<file path="src/rtl/fft_pkg.sv">
// Shared constants, write-side FSM encoding and the index bit-reversal helper
// for the 16-point FFT input stage.
package fft_pkg;

  localparam int FFT_DATA_W = 16;
  localparam int FFT_N      = 16;
  localparam int FFT_LOG2N  = $clog2(FFT_N);

  typedef enum logic {
    S_FILL = 1'b0,
    S_FULL = 1'b1
  } wr_state_e;

  // Reverses the low nbits bits of idx. The result always fits in nbits bits.
  function automatic int unsigned bitrev(input int unsigned idx,
                                         input int unsigned nbits = FFT_LOG2N);
    int unsigned r;
    r = 0;
    for (int b = 0; b < 32; b++) begin
      if (b < int'(nbits) && idx[b]) begin
        r = r | (32'd1 << (int'(nbits) - 1 - b));
      end
    end
    return r;
  endfunction

endpackage

</file>
<file path="src/rtl/fft_frame_loader_if.sv">
// Sample stream, frame handshake and parallel frame bus between the sample
// source / butterfly core and the frame loader.
interface fft_frame_loader_if
  import fft_pkg::*;
#(
  parameter int DATA_W = FFT_DATA_W,
  parameter int N      = FFT_N
);

  logic                s_valid;
  logic                s_ready;
  logic [DATA_W-1:0]   s_real;
  logic [DATA_W-1:0]   s_imag;
  logic                s_last;
  logic                frame_done;
  logic                new_input_flag;
  logic [N*DATA_W-1:0] o_frame_real;
  logic [N*DATA_W-1:0] o_frame_imag;
  logic                frame_err;

  modport master (
    output s_valid, s_real, s_imag, s_last, frame_done,
    input  s_ready, new_input_flag, o_frame_real, o_frame_imag, frame_err
  );

  modport slave (
    input  s_valid, s_real, s_imag, s_last, frame_done,
    output s_ready, new_input_flag, o_frame_real, o_frame_imag, frame_err
  );

endinterface

</file>
<file path="src/rtl/fft_frame_bank.sv">
// One frame buffer: N complex slots, single write port, async clear and
// every slot visible at once on a flat parallel read bus.
module fft_frame_bank
  import fft_pkg::*;
#(
  parameter int DATA_W = FFT_DATA_W,
  parameter int N      = FFT_N,
  parameter int AW     = $clog2(N)
) (
  input  logic                clk,
  input  logic                rst,
  input  logic                we,
  input  logic [AW-1:0]       addr,
  input  logic [DATA_W-1:0]   wr_real,
  input  logic [DATA_W-1:0]   wr_imag,
  output logic [N*DATA_W-1:0] rd_real,
  output logic [N*DATA_W-1:0] rd_imag
);

  logic [DATA_W-1:0] mem_real [N];
  logic [DATA_W-1:0] mem_imag [N];

  // NOTE: this array is reset on purpose -- the bank drives the output frame
  // directly, so it must read as zeros after reset instead of stale contents.
  always_ff @(posedge clk or posedge rst) begin
    if (rst) begin
      for (int i = 0; i < N; i++) begin
        mem_real[i] <= '0;
        mem_imag[i] <= '0;
      end
    end else if (we) begin
      mem_real[addr] <= wr_real;
      mem_imag[addr] <= wr_imag;
    end
  end

  always_comb begin
    for (int i = 0; i < N; i++) begin
      rd_real[i*DATA_W +: DATA_W] = mem_real[i];
      rd_imag[i*DATA_W +: DATA_W] = mem_imag[i];
    end
  end

endmodule

</file>
<file path="src/rtl/fft_frame_loader.sv">
// Ping-pong frame loader: fills one bank from the sample stream while the
// other bank is presented to the butterflies, swapping on frame boundaries.
module fft_frame_loader
  import fft_pkg::*;
#(
  parameter int DATA_W = FFT_DATA_W,
  parameter int N      = FFT_N,
  parameter int BITREV = 0
) (
  input  logic             clk,
  input  logic             rst,
  fft_frame_loader_if.slave bus
);

  localparam int AW = $clog2(N);

  wr_state_e           state;
  wr_state_e           state_next;
  logic [AW-1:0]       wr_cnt;
  logic [AW-1:0]       wr_addr;
  logic                wr_bank;
  logic                rd_busy;
  logic                wr_full;
  logic                flag_q;
  logic                err_q;

  logic                accept;
  logic                at_last;
  logic                misalign;
  logic                frame_complete;
  logic                swap;
  logic                we0;
  logic                we1;
  logic [N*DATA_W-1:0] b0_real, b0_imag, b1_real, b1_imag;

  always_comb begin
    accept         = bus.s_valid && bus.s_ready;
    at_last        = accept && (wr_cnt == AW'(N - 1));
    misalign       = accept && bus.s_last && (wr_cnt != AW'(N - 1));
    frame_complete = at_last || wr_full;
    // The reading bank is released either already or by frame_done this cycle.
    swap           = frame_complete && (!rd_busy || bus.frame_done);
    wr_addr        = (BITREV != 0) ? AW'(bitrev(32'(wr_cnt), AW)) : wr_cnt;
    // A misaligned sample is dropped together with the partial frame.
    we0            = accept && !misalign && !wr_bank;
    we1            = accept && !misalign &&  wr_bank;
  end

  // Write-side FSM: FILL accepts samples, FULL holds a finished frame until
  // the reading bank frees up.
  always_ff @(posedge clk or posedge rst) begin
    if (rst) state <= S_FILL;
    else     state <= state_next;
  end

  // NOTE: default assignment first so that no path through the case leaves
  // state_next unassigned and infers a latch.
  always_comb begin
    state_next = state;
    case (state)
      S_FILL:  if (at_last && !swap) state_next = S_FULL;
      S_FULL:  if (swap)             state_next = S_FILL;
      default:                       state_next = S_FILL;
    endcase
  end

  always_comb begin
    wr_full     = (state == S_FULL);
    bus.s_ready = !wr_full && !rst;
  end

  // NOTE: sequential state uses non-blocking assignments so every flop here
  // sees the pre-edge values of the others, independent of statement order.
  always_ff @(posedge clk or posedge rst) begin
    if (rst) begin
      wr_cnt  <= '0;
      wr_bank <= 1'b0;
      rd_busy <= 1'b0;
      flag_q  <= 1'b0;
      err_q   <= 1'b0;
    end else begin
      if (swap || misalign || at_last) wr_cnt <= '0;
      else if (accept)                 wr_cnt <= wr_cnt + 1'b1;

      if (swap) wr_bank <= !wr_bank;

      if (swap)                rd_busy <= 1'b1;
      else if (bus.frame_done) rd_busy <= 1'b0;

      flag_q <= swap;

      if (misalign || (at_last && !bus.s_last)) err_q <= 1'b1;
    end
  end

  fft_frame_bank #(.DATA_W(DATA_W), .N(N), .AW(AW)) u_bank0 (
    .clk     (clk),
    .rst     (rst),
    .we      (we0),
    .addr    (wr_addr),
    .wr_real (bus.s_real),
    .wr_imag (bus.s_imag),
    .rd_real (b0_real),
    .rd_imag (b0_imag)
  );

  fft_frame_bank #(.DATA_W(DATA_W), .N(N), .AW(AW)) u_bank1 (
    .clk     (clk),
    .rst     (rst),
    .we      (we1),
    .addr    (wr_addr),
    .wr_real (bus.s_real),
    .wr_imag (bus.s_imag),
    .rd_real (b1_real),
    .rd_imag (b1_imag)
  );

  // Present whichever bank is not being written.
  assign bus.o_frame_real   = wr_bank ? b0_real : b1_real;
  assign bus.o_frame_imag   = wr_bank ? b0_imag : b1_imag;
  assign bus.new_input_flag = flag_q;
  assign bus.frame_err      = err_q;

endmodule
</file>
<file path="src/flat_wrapper.sv">
// flat-port wrapper written by rule: the top's interface ports become plain ports
module fft_frame_loader_flat import fft_pkg::*;
#(
  parameter int DATA_W = FFT_DATA_W,
  parameter int N      = FFT_N,
  parameter int BITREV = 0
)
  (clk, rst, bus_s_valid, bus_s_real, bus_s_imag, bus_s_last, bus_frame_done, bus_s_ready, bus_new_input_flag, bus_o_frame_real, bus_o_frame_imag, bus_frame_err);
  fft_frame_loader_if #(.DATA_W(DATA_W), .N(N)) bus_i ();
  input  logic clk;
  input  logic rst;
  input wire logic [$bits(bus_i.s_valid)-1:0] bus_s_valid;
  input wire logic [$bits(bus_i.s_real)-1:0] bus_s_real;
  input wire logic [$bits(bus_i.s_imag)-1:0] bus_s_imag;
  input wire logic [$bits(bus_i.s_last)-1:0] bus_s_last;
  input wire logic [$bits(bus_i.frame_done)-1:0] bus_frame_done;
  output wire logic [$bits(bus_i.s_ready)-1:0] bus_s_ready;
  output wire logic [$bits(bus_i.new_input_flag)-1:0] bus_new_input_flag;
  output wire logic [$bits(bus_i.o_frame_real)-1:0] bus_o_frame_real;
  output wire logic [$bits(bus_i.o_frame_imag)-1:0] bus_o_frame_imag;
  output wire logic [$bits(bus_i.frame_err)-1:0] bus_frame_err;
  assign bus_i.s_valid = bus_s_valid;
  assign bus_i.s_real = bus_s_real;
  assign bus_i.s_imag = bus_s_imag;
  assign bus_i.s_last = bus_s_last;
  assign bus_i.frame_done = bus_frame_done;
  assign bus_s_ready = bus_i.s_ready;
  assign bus_new_input_flag = bus_i.new_input_flag;
  assign bus_o_frame_real = bus_i.o_frame_real;
  assign bus_o_frame_imag = bus_i.o_frame_imag;
  assign bus_frame_err = bus_i.frame_err;
  fft_frame_loader #(.DATA_W(DATA_W), .N(N), .BITREV(BITREV)) u_core (.clk(clk), .rst(rst), .bus(bus_i));
endmodule
</file>
<file path="config.mk">
export PLATFORM = ihp-sg13g2
export DESIGN_NAME = fft_frame_loader_flat
export DESIGN_NICKNAME = d
export VERILOG_FILES = /design/src/rtl/fft_pkg.sv /design/src/rtl/fft_frame_loader_if.sv /design/src/rtl/fft_frame_bank.sv /design/src/rtl/fft_frame_loader.sv /design/src/flat_wrapper.sv
export SDC_FILE = /design/constraint.sdc
export NUM_CORES = 2
export LEC_CHECK = 0
export BUFFER_PORTS_ARGS = -buffer_cell sg13g2_buf_2
export CAP_MARGIN = 5
export CELL_PAD_IN_SITES_DETAIL_PLACEMENT = 0
export CELL_PAD_IN_SITES_GLOBAL_PLACEMENT = 1
export CORE_MARGIN = 22
export CORE_UTILIZATION = 40
export DETAILED_ROUTE_END_ITERATION = 7
export GPL_ROUTABILITY_DRIVEN = 0
export PLACE_DENSITY = 0.65
export SLEW_MARGIN = 10
export SYNTH_ARGS = -nofsm -noshare
export SYNTH_HDL_FRONTEND = slang
export SYNTH_HIERARCHICAL = 1
export SYNTH_SLANG_ARGS = --single-unit
</file>
<file path="constraint.sdc">
create_clock -name clk -period 25.1 [get_ports clk]
set_clock_uncertainty 0.05 [all_clocks]
set_input_delay 5.02 -clock clk [delete_from_list [all_inputs] [get_ports clk]]
set_output_delay 5.02 -clock clk [all_outputs]
set_load 0.05 [all_outputs]
</file>
==> results.yml <==
timing:
  hold_violations: 0
  rsz0062_at_grt: "false"
  period_needed_ns: 10.42
  drv_fanout: 1
  whs_ns: 0.249
  setup_viol: 0
  max_freq_ghz: 0.0959
  fin_tns_setup_ns: 0
  slew_violations: 0
  fin_crit_sh_pct: 41.5
  relSlewSlack_pct: 75.0
  tightest_slew_ns: 0.627
  fin_ws_ns: 14.68
die:
  start_util_pct: 40.3
  io_pins: 552
  rows: 120
  coreArea_um2: 207000
  die_h_um: 501
  nWellTaps: 0
  die_x_um: 501
  die_area_um2: 251000
power_and_ir_drop:
  p_clk_share_pct: 38.4
  finalPower_mw: 4.11
  power_density_nw_per_um2: 42.6
  leakagePower_nw: 7680
  p_switching_mw: 0.618
  vdd_drop_max_mv: 0.627
  combPwrFrac_pct: 3.1
  p_seq_share_pct: 58.6
  swShare_pct: 15.0
  p_int_mw: 3.49
yosys:
  ys_seq_elements: 1033
  synth-main-ff-cell: "dfrbpq_1"
  synthCells: 2953
  synth_compound_area_share_pct: 0.133
  avgSynthCellArea_um2: 28.2
  synth-xor-area-share_pct: 0.0348
  yosys.area_share.simple_pct: 0.994
  ys_seq_area_share_pct: 60.7
  syn_nets: 2990
  synthMuxAreaShare_pct: 33.4
  ys_types: 30
  netlist_area_um2: 83400
  synth_comb_area_leader: "multiplexers"
  yosys_warnings: 6
cells_and_area:
  nNetsFinal: 3957
  final_core_util_pct: 46.7
  layout-drive-gt1-share_pct: 19.9
  final_area_um2: 96600
  fill_cells: 11100
  stdcell_count: 3922
  final_common_cell: "mux2_1"
  mostFrequentLayoutCells: "mux2_1 (1532), dfrbpq_1 (1033), buf_2 (551)"
  synthToLayoutAreaGrowth_pct: 15.8
  antennaDiodeCount: 0
run:
  drv_cap: 0
route:
  ant_nets: 0
  finalWirelength_um: 192000
  drc_errors: 0
  drt_iter0_markers: 1114
  via_per_inst: 6.85
  first_pass_iters: 4
  via_count: 26900
  routedWlPerCell_um: 49.0
worst_setup_path:
  required_ns: 20.03
  crit_arrival_ns: 5.35
  worst-path-max-fanout: 5
  end_kind: "output port"
  critPathKind: "input pin to output port"
  cp-start-kind: "input pin"
place:
  placedCellCount: 3739
  place_area_um2: 88300
  dpl_worst_slack_ns: 14.68
  port_buffers: 551
  place_hpwl_um: 149000
grt:
  grt_max_degree: 17
  track_usage_pct: 9.68
  grt_pass1_wl_um: 274000
  antenna_found_initial: 1
  grt_overflow: 0
  grt_pass1_vias: 30900
clock_network:
  numClockSinks: 1033
  cts_buffers: 179
  cts_setup_buffers: 0
  h-tree-depth: 5
  cts_resized: 0
  cts_hold_buf: 0
  insertion_delay_ns: 0.40
  clkTransAtPathRegs_ns: 0.02
  clock-root-buffer: "buf_16"
  clock_path_buffers: 4
  cts_tree: "built"
outcome:
  violations: "fanout limit"
  status: "finished with violations"
worst_hold_path:
  min_path_type: "flop to flop"
-- layer usage --
metal,track usage (%),up-vias,wire (µm)
Metal5,0,-,14
Metal2,22.3,13400,98700
Metal3,16.9,180,92200
Metal4,0.0479,2,1420
Metal1,-,13300,-
-- final timing paths --
path | startpoint | endpoint | slack, ns | cells after the start
max in group asynchronous | rst | u_core/u_bank1/rd_imag[81] | 17.68 | 12
worst min register to register | u_core/rd_busy | u_core/bus.new_input_flag | 0.25 | 1
min in group asynchronous | rst | u_core/bus.new_input_flag | 4.91 | 2
worst max-delay path | rst | bus_s_ready | 14.68 | 3
worst max register to register | u_core/wr_addr[0] | u_core/u_bank0/rd_imag[12] | 22.17 | 11
worst min-delay path | u_core/rd_busy | u_core/bus.new_input_flag | 0.25 | 1
-- state kept, by name, indices dropped and copies added, names as in the netlist --
| register | count |
|---|---|
| u_core/state | 1 |
| u_core/bus.new_input_flag | 1 |
| u_core/u_bank1/rd_real | 256 |
| u_core/bus.frame_err | 1 |
| u_core/wr_bank | 1 |
| u_core/u_bank1/rd_imag | 256 |
| u_core/u_bank0/rd_imag | 256 |
| u_core/rd_busy | 1 |
| u_core/wr_addr | 4 |
| u_core/u_bank0/rd_real | 256 |
-- power groups by stage --
| stage | Sequential [mW] | Combinational (mW) | Clock, mW |
|---|---|---|---|
| 6_report | 2.41 | 0.126 | 1.58 |
| 5_1_grt | 2.42 | 0.138 | 1.64 |
| 4_1_cts | 2.41 | 0.127 | 1.58 |
| 3_5_place_dp | 2.43 | 0.126 | 0 |
| 3_3_place_gp | 2.42 | 0.122 | 0 |
| 2_1_floorplan | 2.47 | 0.0929 | 0 |
-- worst max-delay path: stages --
cell and delay (ns):
buf_2 0.09, nor2_1 0.08, buf_2 0.17
-- area by class of cell --
class	count	area (µm²)	area share [%]
sequential	1033	50600	52.4
clock buffer	182	8260	8.55
clock inverter	1	5.44	0.00563
multi-input combinational	1617	28800	29.9
inverter	6	32.7	0.0338
timing repair buffer	1083	8860	9.17
-- cell usage after synthesis (2+ instances only) --
cell	instances	share of area [%]
a21oi_1	5	0.054
a21oi_2	2	0.035
and2_1	3	0.033
buf_1	130	1.1
buf_16	3	0.16
buf_2	60	0.65
buf_4	18	0.31
buf_8	86	2.4
dfrbpq_1	1033	61
inv_1	6	0.039
mux2_1	1532	33
mux2_2	4	0.096
nand2_1	4	0.035
nand2_2	2	0.026
nand2b_2	6	0.10
nand3_1	4	0.044
nand3b_1	4	0.061
nor2_1	4	0.035
nor2_2	18	0.23
nor2b_1	2	0.022
nor3_2	12	0.23
nor4_2	2	0.052
o21ai_1	4	0.044
or4_1	3	0.052
-- kinds of logic (layout without fill, tap and decap cells) --
group,count (synthesis),after routing
flops,1033,1033
mux,1536,1536
compound gates,11,11
buf+inv,303,1272
simple gates,68,68
xor+xnor,2,2
No activity file was read; power rests on OpenSTA's default activity.
